`src/rtl/camera_pkg.sv`:
```
// Shared types and constants for the dummy 64x64 camera frame generator.
package camera_pkg;

    typedef enum logic [1:0] {
        ST_IDLE   = 2'd0,
        ST_LINE   = 2'd1,
        ST_HBLANK = 2'd2,
        ST_VBLANK = 2'd3
    } cam_state_e;

    localparam logic [1:0] PAT_X     = 2'd0;
    localparam logic [1:0] PAT_Y     = 2'd1;
    localparam logic [1:0] PAT_XOR   = 2'd2;
    localparam logic [1:0] PAT_FRAME = 2'd3;

    localparam int unsigned DEF_H_ACTIVE = 64;
    localparam int unsigned DEF_V_ACTIVE = 64;
    localparam int unsigned DEF_H_BLANK  = 8;
    localparam int unsigned DEF_V_BLANK  = 4;

    // Span timer width; covers any active/blanking span below 65536 cycles.
    localparam int unsigned SPAN_W = 16;

    // 8-bit test pattern value for one pixel.
    function automatic logic [7:0] pattern_pix(input logic [1:0] mode,
                                               input logic [7:0] x,
                                               input logic [7:0] y,
                                               input logic [7:0] cnt);
        logic [7:0] pix;
        case (mode)
            PAT_X:   pix = x;
            PAT_Y:   pix = y;
            PAT_XOR: pix = x ^ y;
            default: pix = cnt;
        endcase
        return pix;
    endfunction

endpackage

```
`src/rtl/camera_span_timer.sv`:
```
// Loadable saturating down-counter; zero_c marks the last cycle of the loaded span.
module camera_span_timer
    import camera_pkg::*;
#(
    parameter int unsigned W = SPAN_W
) (
    input  logic         CLK,
    input  logic         RST,
    input  logic         load,
    input  logic [W-1:0] load_val,
    output logic         zero_c,
    output logic         next_zero_c
);

    logic [W-1:0] count_q;
    logic [W-1:0] count_d;

    always_comb begin
        count_d = count_q;
        if (load) begin
            count_d = load_val;
        end else if (count_q != '0) begin
            count_d = count_q - W'(1);
        end
    end

    always_ff @(posedge CLK or negedge RST) begin
        if (!RST) begin
            count_q <= '0;
        end else begin
            count_q <= count_d;
        end
    end

    assign zero_c      = (count_q == '0);
    assign next_zero_c = (count_d == '0);

endmodule

```
`src/rtl/camera_frame_gen.sv`:
```
// Dummy camera sensor: emits FRAME_VALID/LINE_VALID/PIX_DATA timing with test patterns.
module camera_frame_gen
    import camera_pkg::*;
#(
    parameter int unsigned H_ACTIVE = DEF_H_ACTIVE,
    parameter int unsigned V_ACTIVE = DEF_V_ACTIVE,
    parameter int unsigned H_BLANK  = DEF_H_BLANK,
    parameter int unsigned V_BLANK  = DEF_V_BLANK,
    parameter int unsigned DATA_W   = 8
) (
    input  logic              CLK,
    input  logic              RST,
    input  logic              START,
    input  logic              CONT,
    input  logic [1:0]        MODE,
    output logic              FRAME_VALID,
    output logic              LINE_VALID,
    output logic [DATA_W-1:0] PIX_DATA,
    output logic [7:0]        PIX_X,
    output logic [7:0]        PIX_Y,
    output logic              LINE_START,
    output logic              FRAME_DONE,
    output logic              BUSY,
    output logic [7:0]        FRAME_CNT
);

    localparam logic [7:0]        Y_LAST  = 8'(V_ACTIVE - 1);
    localparam logic [SPAN_W-1:0] H_LOAD  = SPAN_W'(H_ACTIVE - 1);
    localparam logic [SPAN_W-1:0] HB_LOAD = SPAN_W'(H_BLANK - 1);
    localparam logic [SPAN_W-1:0] VB_LOAD = SPAN_W'(V_BLANK - 1);

    cam_state_e        state_q, state_d;
    logic [7:0]        pix_x_q, pix_x_d;
    logic [7:0]        pix_y_q, pix_y_d;
    logic [7:0]        frame_cnt_q, frame_cnt_d;
    logic [1:0]        mode_q, mode_d;
    logic              frame_valid_q, frame_valid_d;
    logic              line_valid_q, line_valid_d;
    logic [DATA_W-1:0] pix_data_q, pix_data_d;
    logic              line_start_q, line_start_d;
    logic              frame_done_q, frame_done_d;
    logic              busy_q, busy_d;

    logic              span_load;
    logic [SPAN_W-1:0] span_val;
    logic              span_zero_c;
    logic              span_next_zero_c;

    camera_span_timer #(.W(SPAN_W)) u_span (
        .CLK         (CLK),
        .RST         (RST),
        .load        (span_load),
        .load_val    (span_val),
        .zero_c      (span_zero_c),
        .next_zero_c (span_next_zero_c)
    );

    // Next state, counters and span reloads.
    always_comb begin
        state_d     = state_q;
        pix_x_d     = 8'd0;
        pix_y_d     = pix_y_q;
        frame_cnt_d = frame_cnt_q;
        mode_d      = mode_q;
        span_load   = 1'b0;
        span_val    = '0;
        case (state_q)
            ST_IDLE: begin
                pix_y_d = 8'd0;
                if (START) begin
                    state_d   = ST_LINE;
                    mode_d    = MODE;
                    span_load = 1'b1;
                    span_val  = H_LOAD;
                end
            end
            ST_LINE: begin
                if (span_zero_c) begin
                    state_d   = ST_HBLANK;
                    span_load = 1'b1;
                    span_val  = HB_LOAD;
                end else begin
                    pix_x_d = pix_x_q + 8'd1;
                end
            end
            ST_HBLANK: begin
                if (span_zero_c) begin
                    span_load = 1'b1;
                    if (pix_y_q != Y_LAST) begin
                        state_d  = ST_LINE;
                        pix_y_d  = pix_y_q + 8'd1;
                        span_val = H_LOAD;
                    end else begin
                        state_d  = ST_VBLANK;
                        span_val = VB_LOAD;
                    end
                end
            end
            ST_VBLANK: begin
                if (span_zero_c) begin
                    frame_cnt_d = frame_cnt_q + 8'd1;
                    pix_y_d     = 8'd0;
                    if (CONT) begin
                        state_d   = ST_LINE;
                        mode_d    = MODE;
                        span_load = 1'b1;
                        span_val  = H_LOAD;
                    end else begin
                        state_d = ST_IDLE;
                    end
                end
            end
            default: state_d = ST_IDLE;
        endcase
    end

    // Output values for the upcoming cycle, derived from the next state.
    always_comb begin
        frame_valid_d = (state_d == ST_LINE) || (state_d == ST_HBLANK);
        line_valid_d  = (state_d == ST_LINE);
        line_start_d  = line_valid_d && (state_q != ST_LINE);
        frame_done_d  = (state_d == ST_VBLANK) && span_next_zero_c;
        busy_d        = (state_d != ST_IDLE);
        pix_data_d    = '0;
        if (line_valid_d) begin
            pix_data_d = DATA_W'(pattern_pix(mode_d, pix_x_d, pix_y_d, frame_cnt_d));
        end
    end

    always_ff @(posedge CLK or negedge RST) begin
        if (!RST) begin
            state_q       <= ST_IDLE;
            pix_x_q       <= '0;
            pix_y_q       <= '0;
            frame_cnt_q   <= '0;
            mode_q        <= '0;
            frame_valid_q <= 1'b0;
            line_valid_q  <= 1'b0;
            pix_data_q    <= '0;
            line_start_q  <= 1'b0;
            frame_done_q  <= 1'b0;
            busy_q        <= 1'b0;
        end else begin
            state_q       <= state_d;
            pix_x_q       <= pix_x_d;
            pix_y_q       <= pix_y_d;
            frame_cnt_q   <= frame_cnt_d;
            mode_q        <= mode_d;
            frame_valid_q <= frame_valid_d;
            line_valid_q  <= line_valid_d;
            pix_data_q    <= pix_data_d;
            line_start_q  <= line_start_d;
            frame_done_q  <= frame_done_d;
            busy_q        <= busy_d;
        end
    end

    assign FRAME_VALID = frame_valid_q;
    assign LINE_VALID  = line_valid_q;
    assign PIX_DATA    = pix_data_q;
    assign PIX_X       = pix_x_q;
    assign PIX_Y       = pix_y_q;
    assign LINE_START  = line_start_q;
    assign FRAME_DONE  = frame_done_q;
    assign BUSY        = busy_q;
    assign FRAME_CNT   = frame_cnt_q;

endmodule

```
`config.mk`:
```
export PLATFORM = asap7
export DESIGN_NAME = camera_frame_gen
export DESIGN_NICKNAME = d
export VERILOG_FILES = /design/src/rtl/camera_pkg.sv /design/src/rtl/camera_span_timer.sv /design/src/rtl/camera_frame_gen.sv
export SDC_FILE = /design/constraint.sdc
export NUM_CORES = 1
export LEC_CHECK = 0
export ABC_AREA = 1
export BUFFER_PORTS_ARGS = -buffer_cell BUFx4_ASAP7_75t_R
export CAP_MARGIN = 10
export CORE_UTILIZATION = 58
export CORNER = TC
export CTS_CLUSTER_DIAMETER = 20
export DETAILED_ROUTE_END_ITERATION = 8
export GPL_TIMING_DRIVEN = 0
export PLACE_DENSITY = 0.8
export SKIP_CTS_REPAIR_TIMING = 1
export SLEW_MARGIN = 0
export SYNTH_ARGS = -nofsm -noshare
export SYNTH_HDL_FRONTEND = slang
export SYNTH_SLANG_ARGS = --single-unit
```
`constraint.sdc`:
```
# times in ps, capacitances in fF
create_clock -name CLK -period 759 [get_ports CLK]
set_clock_uncertainty 15 [all_clocks]
set_input_delay 151.8 -clock CLK [delete_from_list [all_inputs] [get_ports CLK]]
set_output_delay 151.8 -clock CLK [all_outputs]
set_load 1 [all_outputs]
```
`asap7_excerpts/config.mk`:
```
# From asap7/config.mk (excerpt)
# The design's config.mk overrides what is set with ?=.
export DONT_USE_CELLS          = *x1p*_ASAP7* *xp*_ASAP7*
export DONT_USE_CELLS          += SDF* ICG*
export IO_PLACER_H             ?= M4
export IO_PLACER_V             ?= M5
export PLACE_DENSITY ?= 0.60
export MIN_ROUTING_LAYER       ?= M2
export MIN_CLK_ROUTING_LAYER   ?= M4
export MAX_ROUTING_LAYER       ?= M7
```
`asap7_excerpts/tech.lef`:
```
# From asap7/lef/asap7_tech_1x_201209.lef (excerpt)
LAYER M1
  TYPE ROUTING ;
  DIRECTION VERTICAL ;
  PITCH 0.036 ;
  WIDTH 0.018 ;
END M1
LAYER M2
  TYPE ROUTING ;
  DIRECTION HORIZONTAL ;
  WIDTH 0.018 ;
  PITCH 0.045 0.036 ;
END M2
LAYER M3
  TYPE ROUTING ;
  DIRECTION VERTICAL ;
  PITCH 0.036 ;
  WIDTH 0.018 ;
END M3
LAYER M4
  TYPE ROUTING ;
  DIRECTION HORIZONTAL ;
  PITCH 0.048 ;
  WIDTH 0.024 ;
END M4
LAYER M5
  TYPE ROUTING ;
  DIRECTION VERTICAL ;
  PITCH 0.048 ;
  WIDTH 0.024 ;
END M5
LAYER M6
  TYPE ROUTING ;
  DIRECTION HORIZONTAL ;
  PITCH 0.064 ;
  WIDTH 0.032 ;
END M6
LAYER M7
  TYPE ROUTING ;
  DIRECTION VERTICAL ;
  PITCH 0.064 ;
  WIDTH 0.032 ;
  TYPE ROUTING ;
  DIRECTION VERTICAL ;
END M7
# From asap7/lef/asap7sc7p5t_28_R_1x_220121a.lef (excerpt)
SITE asap7sc7p5t
  CLASS CORE ;
  SIZE 0.054 BY 0.270 ;
END asap7sc7p5t
```
`asap7_excerpts/setRC.tcl`:
```
# From asap7/setRC.tcl (excerpt)
# kohm/um and fF/um, for estimates until the routed wires are extracted.
set_layer_rc -layer M2 -resistance 4.62311E-02 -capacitance 1.84542E-01
set_layer_rc -layer M3 -resistance 3.63251E-02 -capacitance 1.53955E-01
set_layer_rc -layer M4 -resistance 2.03083E-02 -capacitance 1.89434E-01
set_layer_rc -layer M5 -resistance 1.93005E-02 -capacitance 1.71593E-01
set_layer_rc -layer M6 -resistance 1.18619E-02 -capacitance 1.76146E-01
set_layer_rc -layer M7 -resistance 1.25311E-02 -capacitance 1.47030E-01
set_wire_rc -signal -resistance 3.23151E-02 -capacitance 1.73323E-01
set_wire_rc -clock -resistance 5.13971E-02 -capacitance 1.44549E-01
```
`asap7_excerpts/cells.lib`:
```
/* Parts of the Liberty data used for synthesis and timing (excerpt, values as in the source). It
   holds, for a selection of cell families, the type with the most instances after synthesis of the
   first run. It also covers part of the worst setup path after synthesis of the first run. Some of
   that path's arcs have their delay table, with only the index points near the path's slews and
   loads. Of an arc's conditions, only those that set its delay on the path are kept. Further tables
   are examples, with their first few index points only. Units and nominal conditions, the same in
   each file, are given once. Everything else is left out. */
/* asap7/lib/NLDM/asap7sc7p5t_AO_RVT_TT_nldm_211120.lib.gz */
library (asap7sc7p5t_AO_RVT_TT_nldm_211120) {
  delay_model : table_lookup;
  capacitive_load_unit (1,ff);
  leakage_power_unit : "1pW";
  time_unit : "1ps";
  voltage_unit : "1V";
  input_threshold_pct_fall : 50;
  input_threshold_pct_rise : 50;
  nom_temperature : 25;
  nom_voltage : 0.7;
  output_threshold_pct_fall : 50;
  output_threshold_pct_rise : 50;
  slew_lower_threshold_pct_fall : 10;
  slew_lower_threshold_pct_rise : 10;
  slew_upper_threshold_pct_fall : 90;
  slew_upper_threshold_pct_rise : 90;
  operating_conditions (PVT_0P7V_25C) {
    process : 1;
    temperature : 25;
    voltage : 0.7;
  }
  lu_table_template (delay_template_7x7_x1) {
    variable_1 : input_net_transition;
    variable_2 : total_output_net_capacitance;
  }
  cell (AOI21x1_ASAP7_75t_R) {
    area : 0.11664;
    pin (Y) {
      direction : output;
      function : "(!A1 * !B) + (!A2 * !B)";
      timing () {
        related_pin : "A2";
        timing_sense : negative_unate;
        timing_type : combinational;
        cell_rise (delay_template_7x7_x1) {
          index_1 ("10, 20, 40");
          index_2 ("0.36, 0.72");
          values ( \
            "10.205, 11.6247", \
            "12.4691, 14.1163", \
            "15.6743, 17.6764" \
          );
        }
      }
    }
    pin (A1) {
      direction : input;
      capacitance : 1.11252;
      rise_capacitance : 1.09883;
      fall_capacitance : 1.11252;
    }
    pin (A2) {
      direction : input;
      capacitance : 0.963289;
      rise_capacitance : 0.963289;
      fall_capacitance : 0.962465;
    }
    pin (B) {
      direction : input;
      capacitance : 1.13437;
      rise_capacitance : 1.13437;
      fall_capacitance : 1.1324;
    }
  }
}
/* asap7/lib/NLDM/asap7sc7p5t_INVBUF_RVT_TT_nldm_220122.lib.gz */
library (asap7sc7p5t_INVBUF_RVT_TT_nldm_211120) {
  lu_table_template (delay_template_7x7_x1) {
    variable_1 : input_net_transition;
    variable_2 : total_output_net_capacitance;
  }
  cell (BUFx12f_ASAP7_75t_R) {
    area : 0.26244;
    pin (Y) {
      direction : output;
      function : "A";
      timing () {
        related_pin : "A";
        timing_sense : positive_unate;
        timing_type : combinational;
        cell_rise (delay_template_7x7_x1) {
          index_1 ("5, 10, 20, 40");
          index_2 ("11.52, 23.04, 46.08");
          values ( \
            "17.7752, 22.2719, 30.6077", \
            "19.547, 24.0485, 32.4115", \
            "22.7676, 27.2723, 35.6106", \
            "27.7024, 32.2982, 40.6709" \
          );
        }
      }
    }
    pin (A) {
      direction : input;
      capacitance : 2.34288;
      rise_capacitance : 2.34288;
      fall_capacitance : 2.34141;
    }
  }
  cell (INVx1_ASAP7_75t_R) {
    area : 0.04374;
    leakage_power () {
      value : 51.1588;
    }
    pin (Y) {
      direction : output;
      function : "!A";
      timing () {
        related_pin : "A";
        timing_sense : negative_unate;
        timing_type : combinational;
        cell_fall (delay_template_7x7_x1) {
          index_1 ("20, 40, 80");
          index_2 ("0.72, 1.44");
          values ( \
            "10.1061, 13.3743", \
            "13.269, 17.8226", \
            "17.3575, 23.7179" \
          );
        }
      }
    }
    pin (A) {
      direction : input;
      capacitance : 0.619928;
      rise_capacitance : 0.619928;
      fall_capacitance : 0.619647;
    }
  }
}
/* asap7/lib/NLDM/asap7sc7p5t_OA_RVT_TT_nldm_211120.lib.gz */
library (asap7sc7p5t_OA_RVT_TT_nldm_211120) {
  lu_table_template (delay_template_7x7_x1) {
    variable_1 : input_net_transition;
    variable_2 : total_output_net_capacitance;
  }
  cell (OAI21x1_ASAP7_75t_R) {
    area : 0.11664;
    pin (Y) {
      direction : output;
      function : "(!A1 * !A2) + (!B)";
      timing () {
        related_pin : "B";
        timing_sense : negative_unate;
        timing_type : combinational;
        when : "(!A1 * A2)";
        cell_rise (delay_template_7x7_x1) {
          index_1 ("5, 10, 20, 40");
          index_2 ("0.72, 1.44, 2.88, 5.76");
          values ( \
            "5.88369, 7.38164, 10.3578, 16.1743", \
            "7.60253, 9.22537, 12.1412, 17.976", \
            "10.0604, 12.2765, 15.8883, 21.7398", \
            "13.3827, 16.5399, 21.5145, 29.0774" \
          );
        }
      }
    }
    pin (A1) {
      direction : input;
      capacitance : 1.1124;
      rise_capacitance : 1.1124;
      fall_capacitance : 1.09705;
    }
    pin (A2) {
      direction : input;
      capacitance : 0.952497;
      rise_capacitance : 0.952497;
      fall_capacitance : 0.952422;
    }
    pin (B) {
      direction : input;
      capacitance : 1.25069;
      rise_capacitance : 1.24855;
      fall_capacitance : 1.25069;
    }
  }
}
/* asap7/lib/NLDM/asap7sc7p5t_SEQ_RVT_TT_nldm_220123.lib */
library (asap7sc7p5t_SEQ_RVT_TT_nldm_220123) {
  power_lut_template (passive_power_template_7x1) {
    variable_1 : input_transition_time;
  }
  cell (DFFASRHQNx1_ASAP7_75t_R) {
    area : 0.37908;
    leakage_power () {
      value : 288.555;
    }
    pin (QN) {
      direction : output;
      function : "IQN";
    }
    pin (CLK) {
      direction : input;
      capacitance : 0.462899;
      rise_capacitance : 0.462899;
      fall_capacitance : 0.461096;
      internal_power () {
        when : "(!D * !RESETN * !SETN * !QN)";
        rise_power (passive_power_template_7x1) {
          index_1 ("5, 10");
          values ( \
            "0.267014, 0.264108" \
          );
        }
      }
    }
    pin (D) {
      direction : input;
      capacitance : 0.561679;
      rise_capacitance : 0.561679;
      fall_capacitance : 0.558755;
    }
    pin (RESETN) {
      direction : input;
      capacitance : 0.73979;
      rise_capacitance : 0.73979;
      fall_capacitance : 0.737324;
    }
    pin (SETN) {
      direction : input;
      capacitance : 1.07945;
      rise_capacitance : 1.07724;
      fall_capacitance : 1.07945;
    }
    ff (IQN,IQNN) {
      clear : "!SETN";
      clocked_on : "CLK";
      next_state : "!D";
      preset : "!RESETN";
    }
  }
}
/* asap7/lib/NLDM/asap7sc7p5t_SIMPLE_RVT_TT_nldm_211120.lib.gz */
library (asap7sc7p5t_SIMPLE_RVT_TT_nldm_211120) {
  lu_table_template (delay_template_7x7_x1) {
    variable_1 : input_net_transition;
    variable_2 : total_output_net_capacitance;
  }
  cell (NAND2x1_ASAP7_75t_R) {
    area : 0.08748;
    leakage_power () {
      value : 91.2355;
    }
    pin (Y) {
      direction : output;
      function : "(!A) + (!B)";
    }
    pin (A) {
      direction : input;
      capacitance : 0.990183;
      rise_capacitance : 0.990183;
      fall_capacitance : 0.953971;
    }
    pin (B) {
      direction : input;
      capacitance : 0.990331;
      rise_capacitance : 0.988843;
      fall_capacitance : 0.990331;
    }
  }
  cell (NAND2x2_ASAP7_75t_R) {
    area : 0.1458;
    pin (Y) {
      direction : output;
      function : "(!A) + (!B)";
      timing () {
        related_pin : "B";
        timing_sense : negative_unate;
        timing_type : combinational;
        cell_fall (delay_template_7x7_x1) {
          index_1 ("10, 20");
          index_2 ("5.76, 11.52");
          values ( \
            "14.6821, 22.9604", \
            "17.8812, 26.0806" \
          );
        }
      }
    }
    pin (A) {
      direction : input;
      capacitance : 1.92205;
      rise_capacitance : 1.92205;
      fall_capacitance : 1.84754;
    }
    pin (B) {
      direction : input;
      capacitance : 2.03952;
      rise_capacitance : 2.03814;
      fall_capacitance : 2.03952;
    }
  }
  cell (NOR2x1_ASAP7_75t_R) {
    area : 0.08748;
    leakage_power () {
      value : 82.0628;
    }
    pin (Y) {
      direction : output;
      function : "(!A * !B)";
    }
    pin (A) {
      direction : input;
      capacitance : 1.00136;
      rise_capacitance : 0.963743;
      fall_capacitance : 1.00136;
    }
    pin (B) {
      direction : input;
      capacitance : 1.01718;
      rise_capacitance : 1.01718;
      fall_capacitance : 1.01471;
    }
  }
  cell (NOR2x2_ASAP7_75t_R) {
    area : 0.1458;
    pin (Y) {
      direction : output;
      function : "(!A * !B)";
      timing () {
        related_pin : "B";
        timing_sense : negative_unate;
        timing_type : combinational;
        cell_fall (delay_template_7x7_x1) {
          index_1 ("10, 20, 40");
          index_2 ("1.44, 2.88, 5.76");
          values ( \
            "9.17407, 11.6296, 16.5004", \
            "11.8038, 14.945, 20.0166", \
            "15.4181, 19.7415, 26.3428" \
          );
        }
      }
    }
    pin (A) {
      direction : input;
      capacitance : 1.93079;
      rise_capacitance : 1.86264;
      fall_capacitance : 1.93079;
    }
    pin (B) {
      direction : input;
      capacitance : 2.05083;
      rise_capacitance : 2.05083;
      fall_capacitance : 2.04352;
    }
  }
  cell (OR2x2_ASAP7_75t_R) {
    area : 0.08748;
    pin (Y) {
      direction : output;
      function : "(A) + (B)";
      timing () {
        related_pin : "B";
        timing_sense : positive_unate;
        timing_type : combinational;
        cell_rise (delay_template_7x7_x1) {
          index_1 ("20, 40");
          index_2 ("1.44, 2.88");
          values ( \
            "22.9323, 26.2979", \
            "28.5069, 31.9444" \
          );
        }
      }
    }
    pin (A) {
      direction : input;
      capacitance : 0.506717;
      rise_capacitance : 0.495458;
      fall_capacitance : 0.506717;
    }
    pin (B) {
      direction : input;
      capacitance : 0.520764;
      rise_capacitance : 0.520764;
      fall_capacitance : 0.519559;
    }
  }
}
```
# The excerpt's cells in the synthesized netlist of the first run
synth_cell_usage:
  columns: ["lib_cell", "count", "total_area_um2"]
  rows:
  - ["INVx1", 84, 3.674]
  - ["NAND2x1", 58, 5.074]
  - ["DFFASRHQNx1", 57, 21.608]
  - ["NOR2x1", 52, 4.549]
  - ["OAI21x1", 29, 3.383]
  - ["AOI21x1", 25, 2.916]
  - ["NOR2x2", 12, 1.750]
  - ["NAND2x2", 7, 1.021]
  - ["OR2x2", 3, 0.262]
  - ["BUFx12f", 2, 0.525]
  - ["other types (17)", 93, 10.439]
  - ["all cells", 422, 55.200]

# Cell delays on the worst setup path before layout of the first run
# Ideal clock, no wire load.
synth_launch:
  path_type: "input port to flip-flop"
  port_arrival_ps: 151.8
synth_path_arcs:
  columns: ["lib_cell", "pins", "edges", "input_transition_ps", "fanout", "load_fF", "arc_delay_ps", "out_arrival_ps"]
  rows:
  - ["AND3x1", "A -> Y", "rise -> rise", 0.0, 3, 2.15, 27.6, 179.4]
  - ["INVx1", "A -> Y", "rise -> fall", 25.5, 1, 1.25, 13.6, 193.0]
  - ["OAI21x1", "B -> Y", "fall -> rise", 14.7, 4, 3.45, 15.1, 208.1]
  - ["OR2x2", "B -> Y", "rise -> rise", 38.5, 1, 2.04, 29.5, 237.6]
  - ["NAND2x2", "B -> Y", "rise -> fall", 14.2, 8, 11.06, 23.6, 261.2]
  - ["INVx5", "A -> Y", "fall -> rise", 38.6, 2, 2.83, 13.5, 274.7]
  - ["BUFx12f", "A -> Y", "rise -> rise", 15.1, 10, 14.80, 22.5, 297.2]
  - ["NOR2x2", "B -> Y", "rise -> fall", 16.7, 2, 2.35, 12.8, 310.0]
  - ["OAI21x1", "B -> Y", "fall -> rise", 17.5, 1, 1.25, 11.0, 320.9]
  - ["OAI21x1", "B -> Y", "rise -> fall", 22.4, 1, 0.96, 13.8, 334.7]
  - ["AOI21x1", "A2 -> Y", "fall -> rise", 14.9, 1, 0.56, 12.2, 346.9]
synth_path_end:
  t_arrival_ps: 346.9
  t_required_ps: 721.6
  path_slack_ps: 374.7

==> results.md, run 1 <==
- # clock sinks: 57
- Clock buffer depth: 2
- Top_reg_cell synth: DFFASRHQNx1
- Logic gate share of total power: 0.583
- Routing usage on M4: 0.0339
- Final wirelength: around 950 um
- # setup viols final: 0
- Initial core utilization: 0.601
- TritonCTS Buffers: 9
- H-tree depth: 3
- Endpoints failing hold: 0
- Cell Int Power: 0.000253 W
- PortBufs: 42
- Global-route wire length before repair: ~1.6 mm
- Clock Latency Late Sink: between 60 and 70 ps
- Layout cell share with drive strength beyond 1: 0.228
- Root buffer cell: BUFx2
- Synth warn: 1
- Die ar.: about 140 um2
- Beginning of the worst register-to-register path: u_span.count_q[1]$_DFF_PN0_
- Crit-path leading delay family: simple AND/OR/NAND/NOR gates
- CP max stage cell: DFFASRHQNx1
- Chip height: between 10 and 15 um
- Peak supply drop: roughly 0.0023 V
- Setup CP Type: reg -> reg
- Vias per Instance: slightly above 6
- Antenna fix cells: 0
- CP arrival: around 430 ps
- Area of the core: about 90 um2
- Min Clock Period, post-route: between 300 and 400 ps
- Largest net degree at the start of global routing: between 50 and 60
- Outcome: finished clean
- Vias in the first global route: approximately 3.5k
- Max_cap viols: 0
- Clk network pwr share: 0.144
- Final ANT Viol Nets: 0
- Syn_area_per_cell: 0.131 um2
- Setup TNS: 0 ps
- Reg clk slew, reported paths: between 30 and 40 ps
- Final Util: 0.714
- DR WL/cell: roughly 1.6 um
- DRT Pass-1 Iters: 2
- Filler Cells Inserted: approximately 520
- M3 wire len: 451 um
- Critical path startpoint category: flop
- Tot GR Track Use: 0.0907
- WL M4: around 100 um
- Worst min-delay path startpoint: u_span.count_q[13]$_DFF_PN0_
- TritonCTS clock tree: built
- GRT overflow: 0
- Slew @ Worst Pin: between 100 and 150 ps
- Leakage power: 50.1 nW
- Initial DRC count: 100
- Fmax: 2520 MHz
- Die Wd: 11.8 um
- Asr flop ratio synth: 1.00
- Seq cells post-synth: between 50 and 60
- Buf+Inv Stages, Crit Path: 2
- GR peak layer: M2
- DRC violations left: 0
- Critical Path End Type: flop
- Hold_ws: about 65 ps
- M2 wire length: 366 um
- Sw power: roughly 0.00022 W
- Final nets: approximately 540
- M2 Use GR: 0.213
- Routability Congestion: 0.567
- HP Class: reg -> reg
- Cells after Synth: 422
- Post-Layout Inst Area: around 66 um2
- Crit Path Max Fanout: 10
- Worst Path Required: ~790 ps
- M3 usage: 0.173
- Pins Over Slew Limit: 0
- Most common cell after layout, fill and taps aside: INVx1
- # rows: 35
- Total power: about 0.00047 W
- DP HPWL: around 760 um
- P&R area growth vs syn: 18.9%
- Pwr Density: 7170 mW/mm2
- Slowest stage delay, CP: 80 ps
- Post-synthesis cell area: around 55 um2
- Worst-path cell chain: NAND2x2 -> NOR2x2 -> NAND2x2 -> NOR2x2 -> BUFx6f -> NOR2x1 -> INVx1 -> OR3x1 -> NAND2x1 -> AO21x1 -> NAND2x1 -> AOI21x1
- Crit path from: u_span.count_q[1]$_DFF_PN0_
- Seq/Total Area, Yosys: 0.391
- RSZ-0062 raised after global routing: no
- Via count: around 3.7k
- Max_slew headroom: 0.577
- Sw Ratio: 0.462
- Most frequent cells in the layout: INVx1 (84), NAND2x1 (58), DFFASRHQNx1 (57), TIEHIx1 (57), NOR2x1 (52)
- Final Cycle Share: 0.522
- Reg power frac: 0.273
- Placed Area: between 60 and 70 um2
- Yosys cell types: 27
- # IOs: between 40 and 50
==> synthesized netlist by cell type, types with 2 or more instances <==
master,number,share of area
AND3x1,9,0.014
NOR2x1,52,0.082
DFFASRHQNx1,57,0.39
NOR2x2,12,0.032
INVx1,84,0.067
BUFx12f,2,0.0095
AND2x2,11,0.017
OA21x2,5,0.0092
AO21x1,15,0.024
NAND2x2,7,0.018
BUFx6f,2,0.0053
NAND3x1,8,0.023
OAI21x1,29,0.061
XOR2x2,11,0.032
AOI21x1,25,0.053
INVx2,6,0.0063
NOR3x1,10,0.029
NAND2x1,58,0.092
OR3x1,8,0.013
INVx5,2,0.0037
OR2x2,3,0.0048
==> power groups by stage <==
stage | clock network, W | registers (W) | logic (W)
2_1_floorplan | 0 | 0.000129 | 0.000228
3_3_place_gp | 0 | 0.000130 | 0.000271
3_5_place_dp | 0 | 0.000131 | 0.000274
4_1_cts | 0.0000680 | 0.000128 | 0.000275
5_1_grt | 0.0000714 | 0.000130 | 0.000289
6_report | 0.0000677 | 0.000128 | 0.000274
==> cell families after synthesis <==
logic type      Yosys count  share of synthesized area
xor+xnor                 12                     0.0349
compound gates           76                      0.152
other cells               1                   0.000792
simple gates            179                      0.328
buf+inv                  97                     0.0935
flops                    57                      0.391
==> through the flow <==
stage               setup WS (ps)  cells
finish                        363    606
global route                  348    606
CTS                           364    606
detailed placement            328    590
global placement              331    590
floorplan                     375    478
==> sequential cells by signal, summed over array words and instances, names as in the netlist <==
signal,cells
state_q,2
LINE_VALID,1
PIX_X,8
LINE_START,1
BUSY,1
PIX_DATA,8
FRAME_VALID,1
FRAME_CNT,8
FRAME_DONE,1
mode_q,2
u_span.count_q,16
PIX_Y,8
==> per-layer routing <==
metal / part of all wire / up-vias
M1: - / 1446
M2: 0.39 / 2016
M3: 0.47 / 208
M4: 0.11 / 32
M5: 0.029 / 0
M6: 0 / 0
M7: 0 / -
==> final timing paths <==
path	to	slack (ps)	cells past startpoint
max in group asynchronous	FRAME_DONE$_DFF_PN0_	596	1
min in group asynchronous	PIX_X[2]$_DFF_PN0_	96	1
min	u_span.count_q[13]$_DFF_PN0_	65	3
max	PIX_DATA[3]$_DFF_PN0_	363	12
max reg2reg	PIX_DATA[3]$_DFF_PN0_	363	12
min reg2reg	u_span.count_q[13]$_DFF_PN0_	65	3
==> area by class of cell <==
| cell class | count | area [um2] | share of cell area |
|---|---|---|---|
| buffer | 5 | 0.933 | 0.0142 |
| clock buffer | 13 | 1.41 | 0.0216 |
| clock inverter | 3 | 0.233 | 0.00355 |
| inverter | 92 | 4.23 | 0.0644 |
| multi-input combinational | 267 | 28.4 | 0.433 |
| sequential | 57 | 21.6 | 0.329 |
| tap | 70 | 2.04 | 0.0311 |
| tie | 57 | 2.49 | 0.0380 |
| timing repair buffer | 42 | 4.29 | 0.0653 |
==> tightest hold or removal path, stage by stage, from the launching register on <==
cell,delay [ps]
DFFASRHQNx1,66
INVx1,12
OAI21x1,9
AOI21x1,11
Note: power is estimated with default switching activity, not from simulation.
==> run 2: changes to the inputs <==
Clock period 759 ps to 380 ps, I/O delays scaled along.
==> run 2 against run 1 <==
Net effect: cell count up 5.9%; utilization up 4.1 points; sequential power up 98%; wire length up 4.4%; final area up 5.7%; sequential cell count unchanged; maximum frequency up 4.7%; clock-buffer cell count unchanged; power up 120%; first-iteration DRC count up 2.0%; combinational power up 130%; largest power group unchanged; clock power up 99%.
==> results.md, run 2 (same netlist as run 1, synthesis figures left out) <==
- Outcome: finished clean
- Total power: slightly above 0.001 W
- Post-Layout Inst Area: slightly below 70 um2
- Chip height: between 10 and 15 um
- Die Wd: ~12 um
- Final nets: approximately 570
- Final ANT Viol Nets: 0
- P&R area growth vs syn: 25.7%
- Slew @ Worst Pin: approximately 140 ps
- DR WL/cell: about 1.5 um
- PortBufs: 42
- Fmax: about 2600 MHz
- # setup viols final: 0
- Clock Latency Late Sink: ~63 ps
- Placed Area: 64.0 um2
- Pwr Density: 14,600 mW/mm2
- CP max stage cell: DFFASRHQNx1
- Max reg flops: 16
- Clock buffer depth: 2
- Initial DRC count: roughly 100
- Vias per Instance: approximately 5.9
- # clock sinks: 57
- H-tree depth: 3
- Final wirelength: 992 um
- Vias in the first global route: 3,506
- Reg clk slew, reported paths: 31 ps
- RSZ-0062 raised after global routing: yes
- Most flop-heavy register: u_span.count_q
- Min Clock Period, post-route: approximately 380 ps
- Antenna fix cells: 0
- Worst Path Required: 409 ps
- Setup CP Type: reg -> reg
- Multi-input gate area: approximately 29 um2
- TritonCTS clock tree: built
- Setup WS post-layout: approximately 1.5 ps
- Via count: between 3k and 4k
- Crit-path leading delay family: simple AND/OR/NAND/NOR gates
- Initial core utilization: 0.601
- Critical path's most frequent cell: OAI21x1
- Tot GR Track Use: 0.0907
- Peak supply drop: about 0.005 V
- Global-route wire length before repair: roughly 1.6 mm
- DP HPWL: approximately 760 um
- Max_slew headroom: 0.569
- DRT Pass-1 Iters: 2
- Setup WS pre-CTS: -10.7 ps
- # rows: 35
- Slowest stage delay, CP: around 84 ps
- Crit Path Max Fanout: 10
- Largest net degree at the start of global routing: just under 60
- Routability Congestion: between 0.5 and 0.6
- Layout cell share with drive strength beyond 1: 0.290
- Critical path startpoint category: flop
- Worst-path cell chain: NAND2x1 -> NOR2x1 -> NAND2x2 -> NOR2x2 -> NAND2x1 -> OAI21x1 -> BUFx6f -> OAI21x1 -> BUFx6f -> NOR2x1 -> AOI21x1 -> OAI21x1 -> AOI21x1
- Most common cell after layout, fill and taps aside: INVx1
- FF+latch area: 21.6 um2
- Filler Cells Inserted: 498
- Critical Path End Type: flop
- Root buffer cell: BUFx2
- Final Cycle Share: 0.996
- TritonCTS Buffers: 9
- Leakage power: 57.0 nW
- Placed Cells: ~600
- Max_cap viols: 0
- Buf+Inv Stages, Crit Path: 2
- Endpoints failing hold: 0
- GRT overflow: 0
- # IOs: 43
- HP Class: in -> async
- Most frequent cells in the layout: INVx1 (82), DFFASRHQNx1 (57), TIEHIx1 (57), NAND2x1 (57), NOR2x1 (50)
- Final Util: 0.755
- Pins Over Slew Limit: 0
- CP arrival: 407 ps
- Area of the core: between 90 and 100 um2
- Post-Layout Cell Count: 642
- DRC violations left: 0
- Die ar.: about 140 um2
run 2: final timing paths:
kind | from | slack [ps] | to | cells after the start
max | u_span.count_q[4]$_DFF_PN0_ | 2 | PIX_DATA[1]$_DFF_PN0_ | 13
min | RST | 18 | PIX_X[2]$_DFF_PN0_ | 1
max reg2reg | u_span.count_q[4]$_DFF_PN0_ | 2 | PIX_DATA[1]$_DFF_PN0_ | 13
min reg2reg | u_span.count_q[13]$_DFF_PN0_ | 65 | u_span.count_q[13]$_DFF_PN0_ | 3
max in group asynchronous | RST | 292 | FRAME_DONE$_DFF_PN0_ | 1
min in group CLK | MODE[1] | 62 | mode_q[1]$_DFF_PN0_ | 6
run 2: layout make-up:
| class | count | share of cell area |
|---|---|---|
| plain buffers | 4 | 0.0118 |
| clock buffers | 13 | 0.0204 |
| clock inverters | 3 | 0.00336 |
| inverters | 92 | 0.0616 |
| multi-input cells | 267 | 0.413 |
| flip-flops and latches | 57 | 0.311 |
| well taps | 70 | 0.0294 |
| tie cells | 57 | 0.0359 |
| repair buffers | 79 | 0.113 |
run 2: through the flow:
| step | setup TNS, ps | hold WS (ps) |
|---|---|---|
| after floorplan | 0 | 39.8 |
| after global placement | -32.1 | 66.1 |
| after detailed placement | -67.9 | 67.0 |
| after CTS | -104 | 20.6 |
| after global routing | -62.0 | 16.2 |
| final | 0 | 18.5 |
run 2: per-layer routing:
metal	routed length, um	vias up	global-route usage	part of all wire
M4	110	31	0.0339	0.11
M1	-	1518	-	-
M7	0	-	0	0
M6	0	0	0	0
M2	380	2045	0.213	0.38
M5	28	0	0.0278	0.028
M3	472	205	0.173	0.48
run 2: power breakdown:
group | switching (W) | internal (W)
Combinational | 0.000344 | 0.000284
Sequential | 0.0000396 | 0.000213
Clock | 0.0000687 | 0.0000663
Total | 0.000453 | 0.000563
